===== src/rtl/dense_layer_seq.sv =====
// Sequential dense layer: result[b][m] = sum_n weights[m][n]*inputs[b][n], LANES MACs per cycle.
// Latency: N/LANES MAC cycles per element, plus 1 cycle in OUT when out_ready is already high.
// Backpressure: out_data/out_b/out_m hold in OUT until out_valid && out_ready, for any duration.
// Optional feature: define DENSE_RELU_EN to clamp negative saturated results to 0.
module dense_layer_seq #(
  parameter int B     = 2,
  parameter int M     = 3,
  parameter int N     = 4,
  parameter int WIDTH = 16,
  parameter int LANES = 2,
  localparam int BW   = (B > 1) ? $clog2(B) : 1,
  localparam int MW   = (M > 1) ? $clog2(M) : 1,
  localparam int DW   = 2 * WIDTH
) (
  input  logic                    clk,
  input  logic                    rst,
  input  logic                    start,
  input  logic signed [WIDTH-1:0] weights [M][N],
  input  logic signed [WIDTH-1:0] inputs  [B][N],
  output logic                    busy,
  output logic                    out_valid,
  input  logic                    out_ready,
  output logic signed [DW-1:0]    out_data,
  output logic [BW-1:0]           out_b,
  output logic [MW-1:0]           out_m,
  output logic                    done
);

  // Accumulator carries log2(N)+1 guard bits so a full dot product cannot wrap.
  localparam int AW = DW + $clog2(N) + 1;
  localparam int JW = (N > 1) ? $clog2(N) : 1;
  localparam int HW = AW - DW + 1;

  localparam logic [JW-1:0] J_LAST = JW'(N - LANES);
  localparam logic [MW-1:0] M_LAST = MW'(M - 1);
  localparam logic [BW-1:0] B_LAST = BW'(B - 1);

  typedef enum logic [1:0] {IDLE, MAC, OUT, DONE} state_t;

  state_t                 state;
  logic signed [AW-1:0]   acc;
  logic [JW-1:0]          j;
  logic [BW-1:0]          b_idx;
  logic [MW-1:0]          m_idx;

  logic signed [DW-1:0]   prod [LANES];
  logic signed [AW-1:0]   lane_sum;
  logic signed [AW-1:0]   acc_next;
  logic [HW-1:0]          acc_hi;
  logic [DW-1:0]          sat_val;
  logic [DW-1:0]          res_val;

  // One full-precision signed product per lane for the current lane group.
  for (genvar l = 0; l < LANES; l++) begin : g_lane
    logic [JW-1:0] idx;
    assign idx     = j + JW'(l);
    assign prod[l] = weights[m_idx][idx] * inputs[b_idx][idx];
  end

  // Sign-extend and add the lane products onto the running accumulator.
  always_comb begin
    lane_sum = '0;
    for (int l = 0; l < LANES; l++) begin
      lane_sum = lane_sum + AW'(prod[l]);
    end
    acc_next = acc + lane_sum;
  end

  // Clamp to the 2*WIDTH signed range: overflow when the bits above the output sign disagree.
  always_comb begin
    acc_hi  = acc_next[AW-1:DW-1];
    sat_val = acc_next[DW-1:0];
    if (!((&acc_hi) || !(|acc_hi))) begin
      sat_val = acc_next[AW-1] ? {1'b1, {(DW-1){1'b0}}} : {1'b0, {(DW-1){1'b1}}};
    end
`ifdef DENSE_RELU_EN
    res_val = sat_val[DW-1] ? '0 : sat_val;
`else
    res_val = sat_val;
`endif
  end

  // Control FSM with registered outputs; reset aborts any job without a done pulse.
  always_ff @(posedge clk) begin
    if (rst) begin
      state     <= IDLE;
      busy      <= 1'b0;
      out_valid <= 1'b0;
      done      <= 1'b0;
      out_data  <= '0;
      out_b     <= '0;
      out_m     <= '0;
      acc       <= '0;
      j         <= '0;
      b_idx     <= '0;
      m_idx     <= '0;
    end else begin
      done <= 1'b0;
      case (state)
        IDLE: begin
          acc   <= '0;
          j     <= '0;
          b_idx <= '0;
          m_idx <= '0;
          if (start) begin
            busy  <= 1'b1;
            state <= MAC;
          end
        end
        MAC: begin
          acc <= acc_next;
          if (j == J_LAST) begin
            out_valid <= 1'b1;
            out_data  <= res_val;
            out_b     <= b_idx;
            out_m     <= m_idx;
            state     <= OUT;
          end else begin
            j <= j + JW'(LANES);
          end
        end
        OUT: begin
          if (out_ready) begin
            out_valid <= 1'b0;
            acc       <= '0;
            j         <= '0;
            if (m_idx == M_LAST) begin
              m_idx <= '0;
              if (b_idx == B_LAST) begin
                b_idx <= '0;
                busy  <= 1'b0;
                done  <= 1'b1;
                state <= DONE;
              end else begin
                b_idx <= b_idx + BW'(1);
                state <= MAC;
              end
            end else begin
              m_idx <= m_idx + MW'(1);
              state <= MAC;
            end
          end
        end
        DONE: begin
          state <= IDLE;
        end
        default: state <= IDLE;
      endcase
    end
  end

endmodule


===== config.mk =====
export PLATFORM = asap7
export DESIGN_NAME = dense_layer_seq
export DESIGN_NICKNAME = d
export VERILOG_FILES = /design/src/rtl/dense_layer_seq.sv
export SDC_FILE = /design/constraint.sdc
export NUM_CORES = 2
export LEC_CHECK = 0
export ABC_CLOCK_PERIOD_IN_PS = 1126
export BUFFER_PORTS_ARGS = -buffer_cell BUFx2_ASAP7_75t_R
export CELL_PAD_IN_SITES_DETAIL_PLACEMENT = 0
export CELL_PAD_IN_SITES_GLOBAL_PLACEMENT = 1
export CORE_MARGIN = 1
export CORE_UTILIZATION = 35
export CORNER = BC
export CTS_BUF_LIST = BUFx16f_ASAP7_75t_R
export DETAILED_ROUTE_END_ITERATION = 8
export GPL_TIMING_DRIVEN = 0
export MAX_ROUTING_LAYER = M5
export PLACE_DENSITY = 0.7
export SYNTH_ARGS = -nofsm -noshare
export SYNTH_HDL_FRONTEND = slang
export SYNTH_SLANG_ARGS = --single-unit

===== constraint.sdc =====
# times in ps, capacitances in fF
create_clock -name clk -period 1126 [get_ports clk]
set_input_delay 0 -clock clk [delete_from_list [all_inputs] [get_ports clk]]
set_output_delay 0 -clock clk [all_outputs]
set_load 10 [all_outputs]

===== asap7_excerpts/config.mk =====
# From asap7/config.mk (excerpt)
# A value set with ?= is a default, which the design's own settings replace.
export DONT_USE_CELLS          = *x1p*_ASAP7* *xp*_ASAP7*
export DONT_USE_CELLS          += SDF* ICG*
export PLACE_DENSITY ?= 0.60
export MIN_ROUTING_LAYER       ?= M2
export MIN_CLK_ROUTING_LAYER   ?= M4
export MAX_ROUTING_LAYER       ?= M7

===== asap7_excerpts/tech.lef =====
# From asap7/lef/asap7_tech_1x_201209.lef (excerpt)
LAYER M2
  TYPE ROUTING ;
  DIRECTION HORIZONTAL ;
  WIDTH 0.018 ;
  PITCH 0.045 0.036 ;
END M2
LAYER M3
  TYPE ROUTING ;
  DIRECTION VERTICAL ;
  PITCH 0.036 ;
  WIDTH 0.018 ;
END M3
LAYER M4
  TYPE ROUTING ;
  DIRECTION HORIZONTAL ;
  PITCH 0.048 ;
  WIDTH 0.024 ;
END M4
LAYER M5
  TYPE ROUTING ;
  DIRECTION VERTICAL ;
  PITCH 0.048 ;
  WIDTH 0.024 ;
END M5
LAYER M6
  TYPE ROUTING ;
  DIRECTION HORIZONTAL ;
  PITCH 0.064 ;
  WIDTH 0.032 ;
END M6
LAYER M7
  TYPE ROUTING ;
  DIRECTION VERTICAL ;
  PITCH 0.064 ;
  WIDTH 0.032 ;
  TYPE ROUTING ;
  DIRECTION VERTICAL ;
END M7
# From asap7/lef/asap7sc7p5t_28_R_1x_220121a.lef (excerpt)
SITE asap7sc7p5t
  CLASS CORE ;
  SIZE 0.054 BY 0.270 ;
END asap7sc7p5t

===== asap7_excerpts/setRC.tcl =====
# From asap7/setRC.tcl (excerpt)
# Resistance in kohm and capacitance in fF, per um of wire. Final timing uses extracted values instead.
set_layer_rc -layer M2 -resistance 4.62311E-02 -capacitance 1.84542E-01
set_layer_rc -layer M3 -resistance 3.63251E-02 -capacitance 1.53955E-01
set_layer_rc -layer M4 -resistance 2.03083E-02 -capacitance 1.89434E-01
set_layer_rc -layer M5 -resistance 1.93005E-02 -capacitance 1.71593E-01
set_layer_rc -layer M6 -resistance 1.18619E-02 -capacitance 1.76146E-01
set_layer_rc -layer M7 -resistance 1.25311E-02 -capacitance 1.47030E-01
set_wire_rc -signal -resistance 3.23151E-02 -capacitance 1.73323E-01
set_wire_rc -clock -resistance 5.13971E-02 -capacitance 1.44549E-01

===== asap7_excerpts/cells.lib =====
/* An excerpt, not the whole library; the values are those that the flow read. It holds, for a
   selection of cell families, the type with the most total area after synthesis. Some cells of the
   worst setup path after synthesis are included. Delay tables are given for some arcs of that path,
   cut to the rows and columns near its slews and loads. Of an arc's conditions, only those that set
   its delay on the path are kept. Units and nominal conditions, the same in each file, are given
   once. Everything else is left out. */
/* asap7/lib/NLDM/asap7sc7p5t_AO_RVT_FF_nldm_211120.lib.gz */
library (asap7sc7p5t_AO_RVT_FF_nldm_211120) {
  delay_model : table_lookup;
  capacitive_load_unit (1,ff);
  leakage_power_unit : "1pW";
  time_unit : "1ps";
  voltage_unit : "1V";
  nom_temperature : 0;
  nom_voltage : 0.77;
  operating_conditions (PVT_0P77V_0C) {
    process : 1;
    temperature : 0;
    voltage : 0.77;
  }
  lu_table_template (delay_template_7x7_x1) {
    variable_1 : input_net_transition;
    variable_2 : total_output_net_capacitance;
  }
  cell (AO31x2_ASAP7_75t_R) {
    area : 0.23328;
    pin (Y) {
      direction : output;
      function : "(A1 * A2 * A3) + (B)";
      timing () {
        related_pin : "B";
        timing_sense : positive_unate;
        timing_type : combinational;
        when : "(A1 * A2 * !A3)";
        cell_rise (delay_template_7x7_x1) {
          index_1 ("40, 80");
          index_2 ("2.88, 5.76");
          values ( \
            "29.3937, 34.1653", \
            "36.4531, 41.4188" \
          );
        }
      }
    }
    pin (A1) {
      direction : input;
      capacitance : 1.23661;
      rise_capacitance : 1.22024;
      fall_capacitance : 1.23661;
    }
    pin (A2) {
      direction : input;
      capacitance : 1.15767;
      rise_capacitance : 1.15767;
      fall_capacitance : 1.15603;
    }
    pin (A3) {
      direction : input;
      capacitance : 1.1476;
      rise_capacitance : 1.1476;
      fall_capacitance : 1.14603;
    }
    pin (B) {
      direction : input;
      capacitance : 0.995971;
      rise_capacitance : 0.995971;
      fall_capacitance : 0.99529;
    }
  }
}
/* asap7/lib/NLDM/asap7sc7p5t_INVBUF_RVT_FF_nldm_220122.lib.gz */
library (asap7sc7p5t_INVBUF_RVT_FF_nldm_211120) {
  lu_table_template (delay_template_7x7_x1) {
    variable_1 : input_net_transition;
    variable_2 : total_output_net_capacitance;
  }
  cell (BUFx2_ASAP7_75t_R) {
    area : 0.0729;
    pin (Y) {
      direction : output;
      function : "A";
      timing () {
        related_pin : "A";
        timing_sense : positive_unate;
        timing_type : combinational;
        cell_fall (delay_template_7x7_x1) {
          index_1 ("10, 20, 40, 80");
          index_2 ("1.44, 2.88, 5.76, 11.52");
          values ( \
            "15.033, 17.2451, 21.0313, 27.9712", \
            "18.1586, 20.3794, 24.1683, 31.066", \
            "22.9131, 25.2633, 29.1814, 36.1697", \
            "29.5341, 32.0679, 36.0939, 43.2757" \
          );
        }
      }
    }
    pin (A) {
      direction : input;
      capacitance : 0.577042;
      rise_capacitance : 0.577042;
      fall_capacitance : 0.576706;
    }
  }
  cell (INVx1_ASAP7_75t_R) {
    area : 0.04374;
    leakage_power () {
      value : 32.6162;
    }
    pin (Y) {
      direction : output;
      function : "!A";
    }
    pin (A) {
      direction : input;
      capacitance : 0.683716;
      rise_capacitance : 0.683678;
      fall_capacitance : 0.683716;
    }
  }
}
/* asap7/lib/NLDM/asap7sc7p5t_OA_RVT_FF_nldm_211120.lib.gz */
library (asap7sc7p5t_OA_RVT_FF_nldm_211120) {
  lu_table_template (delay_template_7x7_x1) {
    variable_1 : input_net_transition;
    variable_2 : total_output_net_capacitance;
  }
  cell (OA31x2_ASAP7_75t_R) {
    area : 0.2187;
    pin (Y) {
      direction : output;
      function : "(A1 * B1) + (A2 * B1) + (A3 * B1)";
      timing () {
        related_pin : "A1";
        timing_sense : positive_unate;
        timing_type : combinational;
        cell_fall (delay_template_7x7_x1) {
          index_1 ("10, 20, 40");
          index_2 ("1.44, 2.88, 5.76");
          values ( \
            "18.1706, 20.693, 24.8834", \
            "19.7821, 22.313, 26.4907", \
            "22.1453, 24.7553, 28.9957" \
          );
        }
      }
    }
    pin (A1) {
      direction : input;
      capacitance : 0.976859;
      rise_capacitance : 0.958731;
      fall_capacitance : 0.976859;
    }
    pin (A2) {
      direction : input;
      capacitance : 0.981166;
      rise_capacitance : 0.965254;
      fall_capacitance : 0.981166;
    }
    pin (A3) {
      direction : input;
      capacitance : 1.15869;
      rise_capacitance : 1.15869;
      fall_capacitance : 1.1571;
    }
    pin (B1) {
      direction : input;
      capacitance : 0.556164;
      rise_capacitance : 0.556164;
      fall_capacitance : 0.54864;
    }
  }
}
/* asap7/lib/NLDM/asap7sc7p5t_SIMPLE_RVT_FF_nldm_211120.lib.gz */
library (asap7sc7p5t_SIMPLE_RVT_FF_nldm_250407) {
  lu_table_template (delay_template_7x7) {
    variable_1 : input_net_transition;
    variable_2 : total_output_net_capacitance;
  }
  cell (AND2x2_ASAP7_75t_R) {
    area : 0.08748;
    pin (Y) {
      direction : output;
      function : "(A * B)";
      timing () {
        related_pin : "A";
        timing_sense : positive_unate;
        timing_type : combinational;
        cell_fall (delay_template_7x7) {
          index_1 ("10, 20");
          index_2 ("1.44, 2.88, 5.76");
          values ( \
            "16.4898, 18.7461, 22.5859", \
            "19.8157, 22.0731, 25.917" \
          );
        }
      }
    }
    pin (A) {
      direction : input;
      capacitance : 0.565527;
      rise_capacitance : 0.565527;
      fall_capacitance : 0.554236;
    }
    pin (B) {
      direction : input;
      capacitance : 0.577011;
      rise_capacitance : 0.576139;
      fall_capacitance : 0.577011;
    }
  }
  cell (FAx1_ASAP7_75t_R) {
    area : 0.20412;
    cell_leakage_power : 145.43;
    leakage_power () {
      value : 145.43;
    }
    pin (CON) {
      direction : output;
      function : "(!A * !B) + (!A * !CI) + (!B * !CI)";
    }
    pin (SN) {
      direction : output;
      function : "(A * B * !CI) + (A * !B * CI) + (!A * B * CI) + (!A * !B * !CI)";
    }
    pin (A) {
      direction : input;
      capacitance : 2.04328;
      rise_capacitance : 2.04328;
      fall_capacitance : 2.0414;
    }
    pin (B) {
      direction : input;
      capacitance : 2.24198;
      rise_capacitance : 2.23871;
      fall_capacitance : 2.24198;
    }
    pin (CI) {
      direction : input;
      capacitance : 1.65129;
      rise_capacitance : 1.64904;
      fall_capacitance : 1.65129;
    }
  }
  cell (NOR2x1_ASAP7_75t_R) {
    area : 0.08748;
    cell_leakage_power : 45.8729;
    leakage_power () {
      value : 45.8729;
    }
    pin (Y) {
      direction : output;
      function : "(!A * !B)";
    }
    pin (A) {
      direction : input;
      capacitance : 1.08944;
      rise_capacitance : 1.05275;
      fall_capacitance : 1.08944;
    }
    pin (B) {
      direction : input;
      capacitance : 1.10419;
      rise_capacitance : 1.10419;
      fall_capacitance : 1.10223;
    }
  }
  cell (OR4x1_ASAP7_75t_R) {
    area : 0.10206;
    pin (Y) {
      direction : output;
      function : "(A) + (B) + (C) + (D)";
      timing () {
        related_pin : "D";
        timing_sense : positive_unate;
        timing_type : combinational;
        cell_fall (delay_template_7x7) {
          index_1 ("5, 10, 20");
          index_2 ("0.72, 1.44, 2.88");
          values ( \
            "25.4774, 28.3551, 33.0621", \
            "26.2724, 29.148, 33.85", \
            "27.7786, 30.6621, 35.3639" \
          );
        }
      }
    }
    pin (A) {
      direction : input;
      capacitance : 0.65693;
      rise_capacitance : 0.65693;
      fall_capacitance : 0.65538;
    }
    pin (B) {
      direction : input;
      capacitance : 0.613645;
      rise_capacitance : 0.602144;
      fall_capacitance : 0.613645;
    }
    pin (C) {
      direction : input;
      capacitance : 0.612334;
      rise_capacitance : 0.599666;
      fall_capacitance : 0.612334;
    }
    pin (D) {
      direction : input;
      capacitance : 0.630443;
      rise_capacitance : 0.61667;
      fall_capacitance : 0.630443;
    }
  }
  cell (XNOR2x1_ASAP7_75t_R) {
    area : 0.17496;
    pin (Y) {
      direction : output;
      function : "(A * B) + (!A * !B)";
      timing () {
        related_pin : "A";
        timing_sense : non_unate;
        timing_type : combinational;
        cell_rise (delay_template_7x7) {
          index_1 ("5, 10");
          index_2 ("5.76, 11.52");
          values ( \
            "20.6033, 35.2215", \
            "22.164, 36.8211" \
          );
        }
      }
    }
    pin (A) {
      direction : input;
      capacitance : 1.68122;
      rise_capacitance : 1.63658;
      fall_capacitance : 1.68122;
    }
    pin (B) {
      direction : input;
      capacitance : 1.69924;
      rise_capacitance : 1.68495;
      fall_capacitance : 1.69924;
    }
  }
  cell (XNOR2x2_ASAP7_75t_R) {
    area : 0.16038;
    cell_leakage_power : 154.365;
    leakage_power () {
      value : 154.365;
    }
    pin (Y) {
      direction : output;
      function : "(A * B) + (!A * !B)";
    }
    pin (A) {
      direction : input;
      capacitance : 1.08224;
      rise_capacitance : 1.07583;
      fall_capacitance : 1.08224;
    }
    pin (B) {
      direction : input;
      capacitance : 1.01434;
      rise_capacitance : 1.01434;
      fall_capacitance : 0.918217;
    }
  }
}
/* asap7/lib/NLDM/asap7sc7p5t_SEQ_RVT_FF_nldm_220123.lib */
library (asap7sc7p5t_SEQ_RVT_FF_nldm_220123) {
  lu_table_template (delay_template_7x7) {
    variable_1 : input_net_transition;
    variable_2 : total_output_net_capacitance;
  }
  cell (DFFHQNx1_ASAP7_75t_R) {
    area : 0.2916;
    pin (QN) {
      direction : output;
      function : "IQN";
      timing () {
        related_pin : "CLK";
        timing_sense : non_unate;
        timing_type : rising_edge;
        cell_fall (delay_template_7x7) {
          index_1 ("5, 10");
          index_2 ("0.72, 1.44, 2.88");
          values ( \
            "32.221, 35.789, 41.5655", \
            "33.746, 37.3171, 43.095" \
          );
        }
      }
    }
    pin (CLK) {
      direction : input;
      capacitance : 0.52201;
      rise_capacitance : 0.517449;
      fall_capacitance : 0.52201;
    }
    pin (D) {
      direction : input;
      capacitance : 0.62135;
      rise_capacitance : 0.62135;
      fall_capacitance : 0.619256;
    }
    ff (IQN,IQNN) {
      clocked_on : "CLK";
      next_state : "!D";
    }
  }
}

# Word-level counts from Yosys, hierarchy flattened
# Index checks and enable logic that the tools add are counted.
# word_totals
register_bits	80
wordCells	105
input_bits	324
# classes
n_mul	2
n_mux	47
n_bitwise	7
magnitude_cmp	4
add_sub_neg	6
eq_ne	11
n_reduce_logical	17
# op_table
op	count
64-bit 2-to-1 mux	5
16-bit binary-select mux with 2-bit select	4
64-bit binary-select mux with 2-bit select	1
16-bit 2-to-1 mux	8
35-bit case mux with 3 select lines	1
16-bit by 16-bit multiplier with 32-bit output	2
32-bit 2-to-1 mux	2
35-bit by 33-bit adder with 35-bit output	1
35-bit 2-to-1 mux	1
32-bit by 32-bit adder with 33-bit output	1
2-bit 2-to-1 mux	9
2-bit != test, second input constant	6
3-bit AND reduction	4
1-bit 2-to-1 mux	10
3-bit greater-or-equal comparator, second input constant	3
2-bit inverter with 3-bit output	3
2-bit equality test, second input constant	4
2-bit case mux with 4 select lines	1
4-bit OR reduction	2
1-bit case mux with 2 select lines	3
2-bit case mux with 3 select lines	1
2-bit AND reduction	3
5-bit AND reduction	1
2-bit by 1-bit adder with 2-bit output, second input constant	2
13 further kinds	16

# Longest topological paths before layout
# depth
word_depth	14
ltp_mapped	45

# Least setup slack after synthesis
# Ideal clock, no wire load.
# synth_path
kind	register to register
from	register j[1]
to	register out_data[5]
n_path_buf	12
stages_incl_launch_ff	42
synth_period_minus_slack_ps	1092.3
t_arrival_ps	1077.0
setup_slack_ps	33.7
required_time_ps	1110.8
path_cell_list	DFFHQNx1 BUFx6f BUFx2 BUFx2 BUFx3 BUFx2 BUFx2 BUFx2 BUFx2 BUFx2 BUFx2 AND2x2 AO21x1 AOI21x1 BUFx2 NOR2x1 FAx1 FAx1 [6 not listed] INVx1 FAx1 INVx1 FAx1 XNOR2x2 AO21x1 OR4x1 AND2x2 OAI21x1 AOI22x1 OA31x2 OA221x2 OA21x2 XNOR2x1 AO31x2 BUFx6f AND4x1 AO211x2
# synth_via
elab_chain_len	12
# synth_rtl
item	line_no	source
start, declared	42	logic [JW-1:0] j;
start signal, assigned	119	j <= j + JW'(LANES);
2-bit by 1-bit adder with 2-bit output	56	assign idx = j + JW'(l);
2-bit inverter with 3-bit output (implied by the code)	57	assign prod[l] = weights[m_idx][idx] * inputs[b_idx][idx];
16-bit binary-select mux with 2-bit select	57	
16-bit 2-to-1 mux (implied by the code) (2 in a row)	57	
16-bit by 16-bit multiplier with 32-bit output	57	
32-bit by 32-bit adder with 33-bit output	64	lane_sum = lane_sum + AW'(prod[l]);
35-bit by 33-bit adder with 35-bit output	66	acc_next = acc + lane_sum;
4-bit OR reduction	73	if (!((&acc_hi) || !(|acc_hi))) begin
1-bit zero test	73	
1-bit logical OR	73	
32-bit 2-to-1 mux	73	
end signal, assigned	114	out_data <= res_val;
end, declared	23	output logic signed [DW-1:0] out_data,
# Parallel ways exist; a longest one is shown, timed or not. The select of a mux whose other input is x is not followed.
# A chain may end at the register's enable or synchronous reset.

# Worst setup path in the final report
# layout_path
from	register j[1]
to	register out_data[7]
# The elaborated chain is that of the path after synthesis.

# Use of the excerpt's cells after synthesis
# synth_cell_usage
lib_cell	count	total_area_um2
FAx1	571	116.553
INVx1	931	40.722
NOR2x1	370	32.368
XNOR2x2	154	24.699
DFFHQNx1	79	23.036
AND2x2	198	17.321
BUFx2	168	12.247
OR4x1	21	2.143
OA31x2	3	0.656
XNOR2x1	3	0.525
AO31x2	2	0.467
types not in the excerpt (39)	1198	133.028
total	3698	403.764

# Worst setup path after synthesis, arc by arc
# Ideal clock, no wire load.
# synth_launch
kind	register to register
launch_clk_at_ps	0.0
# synth_path_arcs
lib_cell	pins	edge_in_out	in_slew_ps	fanout	output_load_fF	cell_delay_ps
DFFHQNx1	CLK -> QN	rise -> fall	0.0	1	1.33	33.7
BUFx6f	A -> Y	fall -> fall	16.7	10	7.51	17.9
BUFx2	A -> Y	fall -> fall	10.0	10	7.30	22.9
BUFx2	A -> Y	fall -> fall	21.0	10	9.74	29.2
BUFx3	A -> Y	fall -> fall	27.0	10	7.70	24.5
BUFx2	A -> Y	fall -> fall	16.3	10	5.59	22.8
BUFx2	A -> Y	fall -> fall	17.0	10	7.58	25.4
BUFx2	A -> Y	fall -> fall	21.8	10	5.65	24.5
BUFx2	A -> Y	fall -> fall	17.3	10	5.64	23.2
BUFx2	A -> Y	fall -> fall	17.1	10	5.56	23.0
BUFx2	A -> Y	fall -> fall	16.9	10	6.12	23.6
AND2x2	A -> Y	fall -> fall	18.3	1	0.63	18.0
[21 not listed]	-	-	-	-	-	-
OR4x1	D -> Y	fall -> fall	10.7	2	1.02	27.6
AND2x2	A -> Y	fall -> fall	11.5	1	1.08	16.4
OAI21x1	A2 -> Y	fall -> rise	6.5	3	2.74	13.2
AOI22x1	B1 -> Y	rise -> fall	22.8	4	3.09	15.4
OA31x2	A1 -> Y	fall -> fall	22.8	2	2.07	21.2
OA221x2	B2 -> Y	fall -> fall	11.3	2	1.61	24.9
OA21x2	A1 -> Y	fall -> fall	10.5	1	1.68	18.6
XNOR2x1	A -> Y	fall -> rise	8.7	6	5.98	22.3
AO31x2	B -> Y	rise -> rise	40.2	4	3.68	30.8
BUFx6f	A -> Y	rise -> rise	17.1	10	6.72	16.7
AND4x1	D -> Y	rise -> rise	10.3	1	0.94	23.1
AO211x2	C -> Y	rise -> rise	12.0	1	0.62	16.5
# synth_capture
t_arrival_ps	1077.0
required_time_ps	1110.8
setup_slack_ps	33.7

==> impl_metrics.toml <==
[status]
status = "completed"

[worst_hold_path]
worst_hold_path_type = "in2reg"

[place]
dp_worst_setup_slack_ps = -137.3
placed_cells_incl_taps = 4371
gpl.final_weighted_congestion = 0.7239
portBuffers = 360
place.detailed.hpwl_mm = 11.21

[cts]
worst_setup_hold_path_clk_slew_ps = 12
tritoncts.num_buffers = 9
cts_max_path_buffers = 2
cts_max_level = 3
clock-root-buffer = "BUFx16f_ASAP7_75t_R"
clock-sinks = 79
tritoncts = "built"
worst_skew_pair.late_latency_ps = 43

[floorplan]
die_x_um = 35.96
design.portCount = 362
floorplan.initialDensity = 0.3528
row_count = 125
core_um2 = 1145
die-height_um = 35.96
overall_die_area_um2 = 1293

[setup_path]
endpoint_kind = "flip-flop"
setup.worst_path.start_class = "flip-flop"
worstPathMaxFanout = 20
crit_required_ps = 1162
cpMaxStageDelayCell = "FAx1_ASAP7_75t_R"
worst-endpoint-arrival_ps = 1124
path_common_cell = "FAx1_ASAP7_75t_R"
timing_worst_setup_path_type = "reg2reg"
critPathMaxStageDelay_ps = 58

[yosys]
syn_inst = 3698
synth.net_count = 4593
async_reset_ff_frac = 0
synth.top_cell.area_share = 0.2887
top_cells_by_count_synth = "INVx1_ASAP7_75t_R, FAx1_ASAP7_75t_R, NOR2x1_ASAP7_75t_R"
number_of_flip_flops_and_latches_in_the_synthesized_netlist = 79
syn-cell-area_um2 = 403.8
synth.top_cells.by_area = "FAx1_ASAP7_75t_R, INVx1_ASAP7_75t_R, NOR2x1_ASAP7_75t_R, XNOR2x2_ASAP7_75t_R, OR2x2_ASAP7_75t_R"
yosysSeqAreaShare = 0.05705
synth_top_flop_cell = "DFFHQNx1_ASAP7_75t_R"
synthMostInstantiatedCell = "INVx1_ASAP7_75t_R"
ys.warnings.count = 1
yosys.cell_types.count = 50
post-synth-top-area-cell = "FAx1_ASAP7_75t_R"
post_synth.cell_area_avg_um2 = 0.1092

[global_route]
grt_usage = 0.1506
first_global_vias = 29570
grt_start_max_net_pins = 29
wire_length_of_the_first_global_routing_pass_mm = 18.21
globalRoute.totalOverflow = 0

[final_layout]
area.growth.synth_to_final_pct = 10.55
drive_above_1_share = 0.3947
fill_cells = 6239
final-instance-count-excl-fill = 4417
nNetsFinal = 4994
post-route-util = 0.3900
insertedDiodeCount = 0

[sta]
post-route-min-period_ps = 1088
timing.final.hold_violations = 0
worst_clock_skew_ps = 6.136
final_report_max_slew_violation_count = 0
worst_hold_slack_ps = 4.793
max_clock_freq_ghz = 0.9191
finalSetupViolations = 0
layout_worst_path_cycle_share = 0.9663
unrepaired_setup_endpoints_after_global_routing = "no"
slew_headroom = 0.5694
final_setup_slack_of_the_worst_path_ps = 37.95
worst_margin_pin_slew_ps = 137.8

[routing]
drt_first_iter_violations = 618
drcViolationCount = 0
dr.pass1.iters = 4
routed_wirelength_mm = 12.37
via_count = 30730
detail-route-antenna-nets = 0
wire_per_inst_um = 2.800
avgViaCountPerCell = 6.958

[flow_run]
cap_violations = 0
[state kept, by name, indices dropped and copies added, names as in the netlist]
register / flops
acc: 35
b_idx: 1
busy: 1
done: 1
j: 1
m_idx: 2
out_b: 1
out_data: 32
out_m: 2
out_valid: 1
state: 2
[critical path, delay by kind of cell, from the launching register on]
family	cells	cell delay (ps)
buffers and inverters	15	317
DFF	1	38
adders and majority gates	7	291
xor gates and xnor gates	4	101
AOI/OAI and AO/OA	9	181
and+or+nand+nor	6	104
[layout by cell type, fill, tap and decap left out, drive strengths merged]
cell type  netlist  routed
AND2           201     201
AND3            25      25
AND4             9       9
AND5             3       3
AO21           135     135
AO211           19      19
AO22             7       7
AO221           11      11
AO222            2       2
AO31             2       2
AO32            26      26
AOI21           47      47
AOI211          11      11
AOI22            3       3
BUF            201     601
DFFHQN          79      79
FA             571     571
INV            934     940
MAJ             62      62
NAND2          105     105
NAND3            1       1
NOR2           371     371
NOR3             5       5
OA21            61      61
OA211           82      82
OA22             5       5
OA221            1       1
OA222            4       4
OA31             3       3
OAI21           47      47
OAI22           34      34
OR2            280     280
OR3             44      44
OR4             21      21
OR5              1       1
XNOR2          157     157
XOR2           128     128
[through the flow]
| stage | instance area [um2] | setup TNS (ps) |
|---|---|---|
| final | 446.4 | 0 |
| after global routing | 446.4 | 0 |
| after CTS | 445.7 | 0 |
| after detailed placement | 439.1 | -4486 |
| after global placement | 439.1 | -4384 |
| after floorplan | 403.8 | 0 |
[area by class of cell]
cell class	instances	area, um2	area share
Buffer	194	16.10	0.03606
Clock buffer	10	3.208	0.007186
Clock inverter	6	0.4957	0.001111
Inverter	934	40.93	0.09169
Multi-Input combinational cell	2484	324.0	0.7259
Sequential cell	79	23.04	0.05161
Tap cell	313	9.127	0.02045
Timing Repair Buffer	397	29.48	0.06605
[routing by layer]
| layer | share of wire | wire length [um] | vias up | track usage |
|---|---|---|---|---|
| M5 | 0.012 | 145 | 0 | 0.008111 |
| M7 | 0 | 0 | - | - |
| M4 | 0.11 | 1358 | 145 | 0.04048 |
| M2 | 0.34 | 4214 | 18110 | 0.2453 |
| M6 | 0 | 0 | 0 | - |
| M3 | 0.54 | 6648 | 1889 | 0.2620 |
| M1 | - | - | 10590 | - |
[repair_timing]
| action | in CTS | in global routing |
|---|---|---|
| hold endpoints to repair | 8 | 0 |
| pin swaps | 26 | 6 |
| gates resized for setup | 19 | 14 |
| gates cloned | 0 | 2 |
| hold buffers | 6 | 0 |
| setup endpoints to repair | 47 | 33 |
| setup buffers | 27 | 2 |
[worst paths after layout]
kind                            startpoint  slack [ps]  cells after the start     endpoint
worst min-delay path             out_ready           5                      5     state[1]
worst max-delay path                  j[1]          38                     41  out_data[7]
worst max register to register        j[1]          38                     41  out_data[7]
worst min register to register     acc[33]          46                      2      acc[33]
[cells by family (layout without fill, tap and decap cells)]
logic type | after synthesis | after routing | synth area share
compound gates | 500 | 500 | 0.1463
xor+xnor | 285 | 285 | 0.1133
fa+ha+maj | 633 | 633 | 0.3088
buf+inv | 1135 | 1541 | 0.1405
flops | 79 | 79 | 0.05705
simple gates | 1066 | 1066 | 0.2340
Power is left out: the tool's default activity adds up to more than one toggle a clock period on the data nets, which glitch-free logic cannot reach.
